`src/rtl/alu_seq.sv`:
```
// Handshaked sequential ALU: one operation in flight, registered result and flags.
// Define ALU_SEQ_MUL_EN to build the iterative shift-add multiplier for opcode 11.
module alu_seq #(
  parameter int WIDTH = 8,
  parameter int SHW   = $clog2(WIDTH)
) (
  input  logic             clk,
  input  logic             rst,
  input  logic             in_valid,
  output logic             in_ready,
  input  logic [WIDTH-1:0] a,
  input  logic [WIDTH-1:0] b,
  input  logic [3:0]       op,
  output logic             out_valid,
  input  logic             out_ready,
  output logic [WIDTH-1:0] y,
  output logic             carry,
  output logic             ovf,
  output logic             zero,
  output logic             neg,
  output logic             err
);

  typedef enum logic [1:0] {IDLE, MUL, DONE} state_t;

  state_t state;

  logic [WIDTH-1:0] res_y;
  logic             res_c;
  logic             res_v;
  logic             res_e;
  logic [WIDTH:0]   wide;
  logic [SHW-1:0]   sh;

  assign sh = b[SHW-1:0];

  // The extra bit of 'wide' holds the carry-out for add/sub and the last bit shifted out for shifts.
  always_comb begin
    res_y = '0;
    res_c = 1'b0;
    res_v = 1'b0;
    res_e = 1'b0;
    wide  = '0;
    case (op)
      4'd0: begin
        wide  = {1'b0, a} + {1'b0, b};
        res_y = wide[WIDTH-1:0];
        res_c = wide[WIDTH];
        res_v = (a[WIDTH-1] == b[WIDTH-1]) && (res_y[WIDTH-1] != a[WIDTH-1]);
      end
      4'd1: begin
        wide  = {1'b0, a} + {1'b0, ~b} + {{WIDTH{1'b0}}, 1'b1};
        res_y = wide[WIDTH-1:0];
        res_c = wide[WIDTH];
        res_v = (a[WIDTH-1] != b[WIDTH-1]) && (res_y[WIDTH-1] != a[WIDTH-1]);
      end
      4'd2: res_y = ~a;
      4'd3: res_y = a & b;
      4'd4: res_y = a | b;
      4'd5: res_y = a ^ b;
      4'd6: res_y = {{(WIDTH-1){1'b0}}, ($signed(a) > $signed(b))};
      4'd7: res_y = {{(WIDTH-1){1'b0}}, (a == b)};
      4'd8: begin
        wide  = {1'b0, a} << sh;
        res_y = wide[WIDTH-1:0];
        res_c = wide[WIDTH];
      end
      4'd9: begin
        wide  = {a, 1'b0} >> sh;
        res_y = wide[WIDTH:1];
        res_c = wide[0];
      end
      4'd10: begin
        wide  = $signed({a, 1'b0}) >>> sh;
        res_y = wide[WIDTH:1];
        res_c = wide[0];
      end
      default: res_e = 1'b1;
    endcase
  end

`ifdef ALU_SEQ_MUL_EN
  logic [2*WIDTH-1:0] mcand;
  logic [2*WIDTH-1:0] prod;
  logic [2*WIDTH-1:0] prod_next;
  logic [WIDTH-1:0]   mplier;
  logic [SHW-1:0]     count;
  logic               last;

  assign prod_next = prod + (mplier[0] ? mcand : '0);
  assign last      = (count == SHW'(WIDTH - 1));
`endif

  // Single FSM: IDLE accepts, MUL iterates one multiplier bit per cycle, DONE holds until taken.
  always_ff @(posedge clk) begin
    if (rst) begin
      state     <= IDLE;
      in_ready  <= 1'b1;
      out_valid <= 1'b0;
      y         <= '0;
      carry     <= 1'b0;
      ovf       <= 1'b0;
      zero      <= 1'b0;
      neg       <= 1'b0;
      err       <= 1'b0;
`ifdef ALU_SEQ_MUL_EN
      mcand     <= '0;
      prod      <= '0;
      mplier    <= '0;
      count     <= '0;
`endif
    end else begin
      case (state)
        IDLE: begin
          if (in_valid) begin
            in_ready <= 1'b0;
`ifdef ALU_SEQ_MUL_EN
            if (op == 4'd11) begin
              mcand  <= {{WIDTH{1'b0}}, a};
              mplier <= b;
              prod   <= '0;
              count  <= '0;
              state  <= MUL;
            end else
`endif
            begin
              y         <= res_y;
              carry     <= res_c;
              ovf       <= res_v;
              err       <= res_e;
              zero      <= (res_y == '0);
              neg       <= res_y[WIDTH-1];
              out_valid <= 1'b1;
              state     <= DONE;
            end
          end
        end
`ifdef ALU_SEQ_MUL_EN
        MUL: begin
          prod   <= prod_next;
          mcand  <= mcand << 1;
          mplier <= mplier >> 1;
          if (last) begin
            y         <= prod_next[WIDTH-1:0];
            carry     <= |prod_next[2*WIDTH-1:WIDTH];
            ovf       <= 1'b0;
            err       <= 1'b0;
            zero      <= (prod_next[WIDTH-1:0] == '0);
            neg       <= prod_next[WIDTH-1];
            out_valid <= 1'b1;
            count     <= '0;
            state     <= DONE;
          end else begin
            count <= count + 1'b1;
          end
        end
`endif
        DONE: begin
          if (out_ready) begin
            out_valid <= 1'b0;
            in_ready  <= 1'b1;
            state     <= IDLE;
          end
        end
        default: begin
          out_valid <= 1'b0;
          in_ready  <= 1'b1;
          state     <= IDLE;
        end
      endcase
    end
  end

endmodule

```
`config.mk`:
```
export PLATFORM = asap7
export DESIGN_NAME = alu_seq
export DESIGN_NICKNAME = d
export VERILOG_FILES = /design/src/rtl/alu_seq.sv
export SDC_FILE = /design/constraint.sdc
export NUM_CORES = 1
export LEC_CHECK = 0
export ABC_AREA = 1
export BUFFER_PORTS_ARGS = -buffer_cell BUFx2_ASAP7_75t_R
export CELL_PAD_IN_SITES_DETAIL_PLACEMENT = 1
export CELL_PAD_IN_SITES_GLOBAL_PLACEMENT = 1
export CORE_ASPECT_RATIO = 0.6
export CORE_UTILIZATION = 35
export CORNER = TC
export DETAILED_ROUTE_END_ITERATION = 6
export PLACE_DENSITY = 0.77
export SLEW_MARGIN = 10
export SYNTH_ARGS = -nofsm -noshare
export SYNTH_HDL_FRONTEND = slang
export SYNTH_SLANG_ARGS = --single-unit
```
`constraint.sdc`:
```
# times in ps, capacitances in fF
create_clock -name clk -period 400 [get_ports clk]
set_input_delay 20 -clock clk [delete_from_list [all_inputs] [get_ports clk]]
set_output_delay 20 -clock clk [all_outputs]
set_load 2 [all_outputs]
```
Word level (Yosys, flattened, before mapping)
Index checks and enable logic that the tools add are counted.

$add $sub $neg: 3. $lt $le $gt $ge: 1. Equality and inequality tests: 18. Shifts and indexed selects: 3. Mux-type cells: 13. Bitwise logic cells: 5. Reduce and logical (&&, ||, !) cells: 8.

Operators with widths (number): one-hot mux 8 bit (11 select lines) (1); adder 8 x 8 -> 9 bit (2); equality test 4 x 3 -> 1 bit, second input constant (4); NOT 8 bit (2); equality test 4 bit, second input constant (3); OR reduction 11 bit (1); adder 9 x 1 -> 9 bit, second input constant (1); left shift 8 x 3 -> 9 bit (1); right shift 9 x 3 -> 9 bit (1); >>> shifter 9 x 3 -> 9 bit (1); AND 8 bit (1); equality test 4 x 2 -> 1 bit, second input constant (2); equality test 8 bit (1); greater-than comparator 8 bit (1); zero test 8 bit (1); bitwise OR 8 bit (1); XOR 8 bit (1); one-hot mux 1 bit (2 select lines) (3); 2-to-1 mux 1 bit (5); one-hot mux 1 bit (5 select lines) (1); equality test 4 x 1 -> 1 bit, second input constant (1); zero test 4 bit (1); 2-to-1 mux 2 bit (2); != test 2 bit, second input constant (2); other kinds (7) (11).

Flip-flop bits (word level): 17. Input port bits: 24. Output and inout port bits: 15. Logic and storage cells: 60.

Logic depth before layout (Yosys ltp)
Gate-level depths: netlist of the first run.

Word-level depth: 6. Depth in mapped cells: 16. Mapped depth without buffers: 16.

Worst setup path before layout of the first run
OpenSTA, ideal clock, no wires.

Path type: in2reg. Start: input port b[0]. End: register zero. Setup time: 21.0 ps. Arrival time: 332.4 ps. Data required time: 379.0 ps. Path slack: 46.6 ps. Cell stages on the path: 16. Path buffers: 1. Cell sequence: BUFx3 -> NAND2x1 -> INVx1 -> FAx1 -> NOR2x1 -> OAI21x1 -> FAx1 -> NAND2x1 -> NAND3x1 -> NOR2x1 -> NAND2x1 -> NOR2x1 -> NAND3x1 -> NOR2x1 -> NAND3x1 -> AOI21x1.

Word-level cells in the longest chain between the ends: 5. Elaborated cells between the ends (all ways): 14. Classes of those cells: add/sub (3); order compare (1); eq/ne (1); shift (3); mux (1); bitwise (4); reduce/logical (1).

RTL lines: start: declaration (line 12) `input logic [WIDTH-1:0] b,`; NOT 8 bit (line 52) `wide = {1'b0, a} + {1'b0, ~b} + {{WIDTH{1'b0}}, 1'b1};`; adder 8 x 8 -> 9 bit (line 52); adder 9 x 1 -> 9 bit (line 52); one-hot mux 8 bit (11 select lines) * (line 44) `case (op)`; zero test 8 bit * (line 131) `zero <= (res_y == '0);`; end signal: assignment (line 131); end: declaration (line 19) `output logic zero,`.

Mark *: on every way between the ends. The rest lies on a longest branch, timed or not. A chain may end at the register's enable or synchronous reset.

Worst setup path after layout of the first run
Start: input port b[6]. End: register zero.

The elaborated chain is that of the path after synthesis.

==> impl_metrics.py, run 1 <==
metrics = {
    "critical_path": {
        "crit_fanout": 7,
        "reg2reg_to": "zero$_SDFFE_PP0P_",
        "cp.required_ps": 444,
        "setup.worst_path.start_class": "input pin",
        "arrival_ps": 386,
        "cp_num_buf_inv": 3,
        "cp-startpoint": "b[6]",
        "endpoint_kind": "flop",
        "crit_family": "simple AND/OR/NAND/NOR gates",
        "max_stage_delay_ps": 48,
        "rrSetupSlack_ps": 142,
        "r2r_cells": 8,
        "rr_startpoint": "out_valid$_SDFFE_PP0P_",
        "timing.critical_path.cells": "BUFx2 -> XNOR2x2 -> INVx1 -> NOR2x1 -> AOI221x1 -> OAI21x1 -> FAx1 -> INVx1 -> AND3x1 -> AOI211x1 -> NAND2x1 -> AOI21x1 -> NAND2x1 -> NOR3x1 -> NAND3x1 -> AOI21x1",
        "critPathKind": "input pin to flop",
        "cp_slowest_cell": "XNOR2x2",
    },
    "sta": {
        "tns_ps": 0,
        "setup-violations-final": 0,
        "min_period_ps": 342,
        "setup_ws_ps": 58.1,
        "fin_skew_ps": 1.50,
        "period_share_pct": 85.5,
        "rsz0062_at_grt": "no",
        "fmax_ghz": 2.92,
        "worst_pin_slew_ps": 81.1,
        "whs_ps": 11.0,
        "finalMaxSlewViolations": 0,
        "maxSlewHeadroom_pct": 74.6,
        "hold_viol": 0,
    },
    "clock_network": {
        "postCtsResizedCells": 0,
        "cts_buffers": 3,
        "holdBufCountCts": 2,
        "root_buffer": "BUFx4",
        "worstSkewPairLatency_ps": 49,
        "cts_tree": "done",
        "numClockSinks": 14,
        "post-cts-setup-buffer-count": 0,
        "cts_max_path_buffers": 2,
        "htreeDepth": 1,
        "clk_pin_slew_ps": 17,
    },
    "hold_path": {
        "hold_path_end": "zero$_SDFFE_PP0P_",
        "hp-start": "rst",
        "hp-class": "input pin to flop",
        "whs_path_depth": 3,
    },
    "routing": {
        "wirelength_um": 1190,
        "antenna_left": 0,
        "wl_m2_um": 556,
        "dr_wl_m3_um": 481,
        "drt-wirelength-per-cell_um": 2.26,
        "num_vias": 3680,
        "dr_wl_m4_um": 142,
        "remaining_drc_errors": 0,
        "first_pass_iters": 3,
        "drt_iter0_drc": 75,
        "via_per_inst": 6.97,
    },
    "placed_design": {
        "hpwlAfterDp_um": 1040,
        "place_ws_ps": 6.19,
        "port_buffers": 38,
        "placed_cells": 523,
        "place_area_um2": 47.7,
        "gp_congestion": 0.567,
    },
    "synthesis": {
        "synth_nets": 457,
        "yosysUniqueCellTypes": 34,
        "yosysTopAreaCell": "NAND2x1",
        "synth_top_area_share_pct": 12.2,
        "syn_avg_cell_area_um2": 0.102,
        "yosysSeqAreaShare_pct": 9.33,
        "syn-instance-count": 428,
        "ys_seq_elements": 14,
        "ys_top_cells_by_area": "NAND2x1 (12%), NOR2x1 (11%), OAI21x1 (9.6%)",
        "ys.warnings.count": 1,
        "syn_area_um2": 43.8,
    },
    "run_status": {
        "status": "complete, no violations",
    },
    "finish": {
        "finish.instance_area_um2": 48.1,
        "area_growth_pct": 9.93,
        "instances_no_fill": 528,
        "nets": 497,
        "final_util_pct": 40.0,
        "fillCellCount": 834,
        "multi_input_area_um2": 34.7,
        "num_antenna_cells": 0,
        "drive_gt1_share_pct": 28.1,
        "regArea_um2": 4.08,
    },
    "die": {
        "start_util_pct": 36.4,
        "die_w_um": 16.4,
        "io_pins": 39,
        "rows": 31,
        "die_area_um2": 175,
        "die_y_um": 10.7,
        "core_um2": 120,
    },
    "job": {
        "cap_violations": 0,
    },
    "global_routing": {
        "track_usage_pct": 8.49,
        "grt_max_degree": 22,
        "grt_pass1_wl_um": 1860,
        "overflow": 0,
        "grt_pass1_vias": 3501,
    },
    "power": {
        "power_density_nw_per_um2": 4070,
        "p_leak_nw": 37.2,
        "finalPower_mw": 0.196,
        "vdd_drop_max_uv": 1060,
    },
}
## placed cells by master, fill, tap and decap left out, types with 4 or more instances in the layout
cell	netlist	final
INVx2	14	14
AND3x1	15	15
OR3x1	14	14
OAI21x1	36	36
NAND2x2	4	4
NAND3x1	11	11
NOR2x2	5	5
AOI21x1	27	27
XNOR2x2	6	6
AO21x1	25	25
INVx1	53	53
FAx1	5	5
DFFHQNx1	14	14
BUFx3	6	12
AND2x2	22	22
NOR2x1	56	56
BUFx2	5	40
NAND2x1	61	61
OA21x2	15	15
## worst min-delay path: cells and delay by family
kind / cells / cell delay, ps
buf+inv: 2 / 40
compound gates: 1 / 11
## worst max-delay path by stage
| stage | to | slack, ps | cells past startpoint |
|---|---|---|---|
| finish | zero$_SDFFE_PP0P_ | 58 | 16 |
| global route | zero$_SDFFE_PP0P_ | 39 | 16 |
| CTS | zero$_SDFFE_PP0P_ | 57 | 16 |
| detailed placement | zero$_SDFFE_PP0P_ | 6 | 16 |
| global placement | zero$_SDFFE_PP0P_ | 13 | 16 |
| floorplan | zero$_SDFFE_PP0P_ | 47 | 16 |
## final cells by class
| cell class | instances | share of cell area (%) |
|---|---|---|
| Tap cell | 62 | 3.76 |
| Clock buffer | 3 | 0.636 |
| Multi-Input combinational cell | 329 | 72.2 |
| Timing Repair Buffer | 52 | 8.24 |
| Sequential cell | 14 | 8.48 |
| Inverter | 68 | 6.67 |
## state kept, by name, summed over array words and instances (netlist names)
signal     cells
y              8
carry          1
err            1
in_ready       1
out_valid      1
ovf            1
zero           1
## cell families (layout without fill, tap and decap cells)
| kind of cell | count (synthesis) | count (layout) | share of synthesized area [%] |
|---|---|---|---|
| fa+ha+maj | 7 | 7 | 2.93 |
| xor+xnor | 11 | 11 | 4.13 |
| buf+inv | 85 | 123 | 11.3 |
| flops | 14 | 14 | 9.33 |
| compound gates | 117 | 117 | 30.0 |
| simple gates | 194 | 194 | 42.3 |
## where the power goes
part | leakage (nW) | switching (mW) | internal [mW]
Sequential | 3.15 | 0.00144 | 0.0460
Combinational | 33.7 | 0.0765 | 0.0461
Clock | 0.358 | 0.0124 | 0.0136
Total | 37.2 | 0.0903 | 0.106
## cells in the mapped netlist
master / instances
NOR2x1: 56
AOI22x1: 2
AO22x1: 3
AOI21x1: 27
INVx2: 14
BUFx6f: 5
INVx3: 1
OR3x1: 14
OR4x1: 1
OA21x2: 15
OAI21x1: 36
AOI221x1: 1
OAI22x1: 2
BUFx3: 6
NAND2x2: 4
NOR2x2: 5
DFFHQNx1: 14
AND3x1: 15
OA211x2: 3
OR2x2: 2
NOR3x1: 3
BUFx4f: 1
AOI211x1: 3
BUFx2: 5
NAND2x1: 61
INVx1: 53
NAND3x1: 11
FAx1: 5
XNOR2x2: 6
XOR2x2: 2
AO21x1: 25
XNOR2x1: 3
AND2x2: 22
MAJx2: 2
## layer usage
layer  global-route usage, %  vias to the layer above  part of all wire (%)
M2                      23.5                     2003                    47
M7                         0                        -                     0
M4                      2.13                       14                    12
M5                     0.874                        0                   1.1
M3                      14.6                      224                    40
M6                         0                        0                     0
M1                         -                     1439                     -
No activity file was read; power rests on OpenSTA's default activity.
==> run 2, diff against run 1 <==
--- a/config.mk
+++ b/config.mk
@@ -13,6 +13,7 @@
 export CORE_UTILIZATION = 35
 export CORNER = TC
 export DETAILED_ROUTE_END_ITERATION = 6
+export GPL_ROUTABILITY_DRIVEN = 0
 export PLACE_DENSITY = 0.77
 export SLEW_MARGIN = 10
 export SYNTH_ARGS = -nofsm -noshare
==> constraint.sdc (replaced) <==
# times in ps, capacitances in fF
create_clock -name clk -period 400 [get_ports clk]
set_input_delay 0 -clock clk [delete_from_list [all_inputs] [get_ports clk]]
set_output_delay 0 -clock clk [all_outputs]
set_load 2 [all_outputs]
==> run 2 against run 1 <==
Critical path depth stayed put. Setup slack better by 7.5 ps. Total power is 2.8% higher. Highest routed layer unchanged.
==> impl_metrics.py, run 2 (synthesis results as in run 1) <==
metrics = {
    "critical_path": {
        "arrival_ps": 380,
        "cp.required_ps": 446,
        "crit_fanout": 7,
        "cp_num_buf_inv": 3,
        "max_stage_delay_ps": 52,
        "cp_slowest_cell": "XNOR2x2",
        "crit_family": "simple AND/OR/NAND/NOR gates",
        "endpoint_kind": "flop",
        "critPathKind": "input pin to flop",
        "setup.worst_path.start_class": "input pin",
        "timing.critical_path.cells": "BUFx2 -> XNOR2x2 -> INVx1 -> NOR2x1 -> AOI221x1 -> OAI21x1 -> FAx1 -> INVx1 -> AND3x1 -> AOI211x1 -> NAND2x1 -> AOI21x1 -> NAND2x1 -> NOR3x1 -> NAND3x1 -> AOI21x1",
    },
    "clock_network": {
        "clk_pin_slew_ps": 19,
        "numClockSinks": 14,
        "worstSkewPairLatency_ps": 50,
        "postCtsResizedCells": 0,
        "cts_max_path_buffers": 2,
        "cts_tree": "done",
        "cts_buffers": 3,
        "htreeDepth": 1,
        "root_buffer": "BUFx4",
    },
    "global_routing": {
        "grt_pass1_wl_um": 1820,
        "m4_usage_pct": 2.67,
        "use_m3_pct": 14.1,
        "overflow": 0,
        "grt_max_degree": 22,
        "track_usage_pct": 8.27,
        "grt_pass1_vias": 3426,
        "busiest_layer": "M2",
        "use_m2_pct": 22.6,
    },
    "routing": {
        "antenna_left": 0,
        "remaining_drc_errors": 0,
        "drt-wirelength-per-cell_um": 2.24,
        "via_per_inst": 7.04,
        "drt_iter0_drc": 66,
        "wirelength_um": 1180,
        "first_pass_iters": 4,
        "num_vias": 3725,
    },
    "finish": {
        "largest_reg_flops": 8,
        "finish.instance_area_um2": 48.2,
        "num_antenna_cells": 0,
        "layout_common_cells": "NAND2x1 (61), NOR2x1 (56), INVx1 (53)",
        "drive_gt1_share_pct": 28.3,
        "nets": 497,
        "final_util_pct": 40.1,
        "area_growth_pct": 10.1,
        "layout_commonest_cell": "NAND2x1",
        "regMostFlops": "y",
        "instances_no_fill": 529,
        "fillCellCount": 826,
    },
    "sta": {
        "rsz0062_at_grt": "no",
        "period_share_pct": 83.6,
        "worst_pin_slew_ps": 84.2,
        "finalMaxSlewViolations": 0,
        "hold_viol": 0,
        "setup_ws_ps": 65.5,
        "fin_skew_ps": 2.07,
        "fmax_ghz": 2.99,
        "whs_ps": 0.0980,
        "tns_ps": 0,
        "setup-violations-final": 0,
        "maxSlewHeadroom_pct": 73.7,
        "min_period_ps": 334,
    },
    "die": {
        "die_area_um2": 175,
        "die_y_um": 10.7,
        "start_util_pct": 36.4,
        "rows": 31,
        "io_pins": 39,
        "core_um2": 120,
        "die_w_um": 16.4,
    },
    "power": {
        "pwr-share-comb_pct": 60.6,
        "p_leak_nw": 37.2,
        "internal_power_mw": 0.109,
        "power_density_nw_per_um2": 4180,
        "seqPwrFrac_pct": 23.5,
        "finalPower_mw": 0.201,
        "p_clk_share_pct": 15.9,
        "swShare_pct": 45.6,
        "p_sw_mw": 0.0920,
        "vdd_drop_max_uv": 1560,
    },
    "hold_path": {
        "hp-class": "input pin to flop",
    },
    "placed_design": {
        "hpwlAfterDp_um": 1010,
        "place_area_um2": 47.3,
        "place_ws_ps": 18.5,
        "port_buffers": 38,
        "placed_cells": 519,
    },
    "job": {
        "cap_violations": 0,
    },
    "run_status": {
        "status": "complete, no violations",
    },
}
[run 2: cell count changes in the layout (fill, tap and decap cells not counted), sizes merged]
| cell | previous run | this run |
|---|---|---|
| BUF | 55 | 56 |
[run 2: metal layers]
layer | wire length [um] | share of wire [%] | vias up
M1 | - | - | 1441
M2 | 543 | 46 | 2030
M3 | 472 | 40 | 234
M4 | 154 | 13 | 20
M5 | 13 | 1.1 | 0
M6 | 0 | 0 | 0
M7 | 0 | 0 | -
[run 2: worst register-to-register path: stages, from the launching register on]
cell and delay, ps:
DFFHQNx1 54, AND2x2 47, OA21x2 35, NAND2x1 14, NOR3x1 19, NAND3x1 28
NOR3x1 21, NAND3x1 22, AOI21x1 11
[run 2: cell type report]
cell class              count  area (um2)  share of cell area (%)
flip-flops and latches     14        4.08                    8.47
inverters                  68        3.21                    6.66
multi-input cells         329        34.7                    72.1
repair buffers             52        3.91                    8.11
well taps                  62        1.81                    3.75
clock buffers               4       0.423                   0.878
[run 2: path summary, 6_finish.rpt]
kind / end / depth (start not counted) / slack (ps) / from
worst min-delay path: err$_SDFFE_PP0P_ / 4 / 0.1 / op[3]
worst max register to register: zero$_SDFFE_PP0P_ / 8 / 146 / out_valid$_SDFFE_PP0P_
worst min register to register: carry$_SDFFE_PP0P_ / 2 / 66 / carry$_SDFFE_PP0P_
worst max-delay path: zero$_SDFFE_PP0P_ / 16 / 66 / a[6]
[run 2: power by group through the flow]
stage                     clock network (mW)  registers [mW]  logic [mW]
after global routing                  0.0338          0.0475       0.127
final                                 0.0320          0.0474       0.122
after global placement                     0          0.0488       0.119
after floorplan                            0          0.0487      0.0988
after CTS                             0.0321          0.0474       0.122
after detailed placement                   0          0.0489       0.120
[run 2: what timing repair did]
action	4_1_cts	5_1_grt
hold endpoints to repair	9	0
endpoints found under the setup margin	0	0
hold buffers	6	0
setup buffers	0	0
==> run 3, diff against run 2 <==
==> constraint.sdc (replaced) <==
# times in ps, capacitances in fF
create_clock -name clk -period 320 [get_ports clk]
set_input_delay 0 -clock clk [delete_from_list [all_inputs] [get_ports clk]]
set_output_delay 0 -clock clk [all_outputs]
set_load 2 [all_outputs]
==> run 3 against run 2 <==
Sequential cell count is the same. Critical path type unchanged. Clock skew shrank 0.46 ps. Sequential power grew 25%. Hold slack gained 0.40 ps. Critical path depth is the same. Routed wire length grew 4.6%. Setup slack lost 37 ps. Final area grew 8.7%. First-iteration DRC count grew 18%.
==> impl_metrics.py, run 3 (synthesis results as in run 1) <==
metrics = {
    "routing": {
        "drt-wirelength-per-cell_um": 2.16,
        "num_vias": 3920,
        "remaining_drc_errors": 0,
        "via_per_inst": 6.83,
        "first_pass_iters": 3,
        "wirelength_um": 1240,
        "drt_iter0_drc": 78,
        "antenna_left": 0,
    },
    "die": {
        "rows": 31,
        "die_w_um": 16.4,
        "start_util_pct": 36.4,
        "die_y_um": 10.7,
        "die_area_um2": 175,
        "io_pins": 39,
        "core_um2": 120,
    },
    "power": {
        "p_leak_nw": 42.6,
        "finalPower_mw": 0.265,
        "vdd_drop_max_uv": 1350,
        "power_density_nw_per_um2": 5060,
    },
    "finish": {
        "finish.instance_area_um2": 52.3,
        "instances_no_fill": 574,
        "area_growth_pct": 19.6,
        "fillCellCount": 891,
        "nets": 543,
        "drive_gt1_share_pct": 35.2,
        "largest_reg_flops": 8,
        "regArea_um2": 4.08,
        "regMostFlops": "y",
        "layout_commonest_cell": "NAND2x1",
        "multi_input_area_um2": 34.8,
        "layout_common_cells": "NAND2x1 (60), NOR2x1 (56), INVx1 (51), BUFx3 (51), BUFx2 (44)",
        "num_antenna_cells": 0,
    },
    "clock_network": {
        "root_buffer": "BUFx4",
        "cts_tree": "done",
        "holdBufCountCts": 6,
        "htreeDepth": 1,
        "clk_pin_slew_ps": 17,
        "numClockSinks": 14,
        "postCtsResizedCells": 0,
        "cts_buffers": 3,
        "post-cts-setup-buffer-count": 0,
        "cts_max_path_buffers": 2,
        "worstSkewPairLatency_ps": 48,
    },
    "hold_path": {
        "hp-class": "input pin to flop",
    },
    "global_routing": {
        "grt_pass1_wl_um": 1930,
        "grt_max_degree": 19,
        "overflow": 0,
        "track_usage_pct": 8.70,
        "grt_pass1_vias": 3757,
    },
    "sta": {
        "min_period_ps": 292,
        "maxSlewHeadroom_pct": 73.6,
        "fin_skew_ps": 1.61,
        "period_share_pct": 91.2,
        "setup_ws_ps": 28.3,
        "setup-violations-final": 0,
        "tns_ps": 0,
        "fmax_ghz": 3.43,
        "rsz0062_at_grt": "no",
        "finalMaxSlewViolations": 0,
        "hold_viol": 0,
        "worst_pin_slew_ps": 84.6,
    },
    "placed_design": {
        "port_buffers": 38,
        "place_area_um2": 51.6,
        "hpwlAfterDp_um": 1070,
        "placed_cells": 565,
        "place_ws_ps": -23.5,
    },
    "critical_path": {
        "endpoint_kind": "flop",
        "crit_fanout": 4,
        "max_stage_delay_ps": 48,
        "critPathKind": "input pin to flop",
        "setup.worst_path.start_class": "input pin",
        "arrival_ps": 336,
        "timing.critical_path.cells": "BUFx2 -> INVx1 -> NAND2x1 -> AND3x1 -> NOR2x1 -> OAI21x1 -> FAx1 -> INVx1 -> AND3x1 -> AOI211x1 -> NAND2x1 -> AOI21x1 -> NAND2x1 -> NOR3x1 -> NAND3x1 -> AOI21x1",
        "cp.required_ps": 364,
        "cp_common_cell": "NAND2x1",
        "cp_slowest_cell": "FAx1",
    },
    "run_status": {
        "status": "complete, no violations",
    },
    "job": {
        "cap_violations": 0,
    },
}
run 3: changes by cell type in the layout (fill, tap and decap cells not counted), sizes merged:
cell	change
BUF	+45
run 3: final cells by class:
type	instances	area share [%]
Tap cell	62	3.45
Inverter	68	6.18
Multi-Input combinational cell	329	66.5
Timing Repair Buffer	98	15.5
Clock buffer	3	0.585
Sequential cell	14	7.80
run 3: worst paths after layout:
check	slack [ps]	cells after the start	from	to
max	28	16	a[0]	zero$_SDFFE_PP0P_
max reg2reg	64	8	out_valid$_SDFFE_PP0P_	zero$_SDFFE_PP0P_
min reg2reg	67	2	in_ready$_SDFFE_PP1P_	in_ready$_SDFFE_PP1P_
min	0.5	4	op[3]	err$_SDFFE_PP0P_
run 3: metrics by stage:
step           hold slack (ps)  utilization [%]
2_1_floorplan             10.7                -
3_3_place_gp              28.3             42.9
3_5_place_dp              27.8             42.9
4_1_cts                   1.30             43.5
5_1_grt                   1.61             43.5
6_report                 0.494             43.5
run 3: report_power, final:
group          switching [mW]  internal (mW)  total (mW)
Combinational           0.100         0.0730       0.173
Clock                  0.0156         0.0169      0.0325
Sequential            0.00186         0.0575      0.0593
Total                   0.117          0.147       0.265
run 3: layer usage:
| metal | vias up | share of wire [%] | GRT usage (%) | wire length [um] |
|---|---|---|---|---|
| M1 | 1530 | - | - | - |
| M2 | 2135 | 44 | 23.6 | 546 |
| M3 | 237 | 43 | 15.9 | 531 |
| M4 | 18 | 11 | 1.68 | 141 |
| M5 | 0 | 1.5 | 0.850 | 19 |
| M6 | 0 | 0 | 0 | 0 |
| M7 | - | 0 | 0 | 0 |
run 3: critical path: cells and delay by family:
kind / cells / cell delay [ps]
fa+ha+maj: 1 / 48
buf+inv: 3 / 53
compound gates: 4 / 62
simple gates: 8 / 171
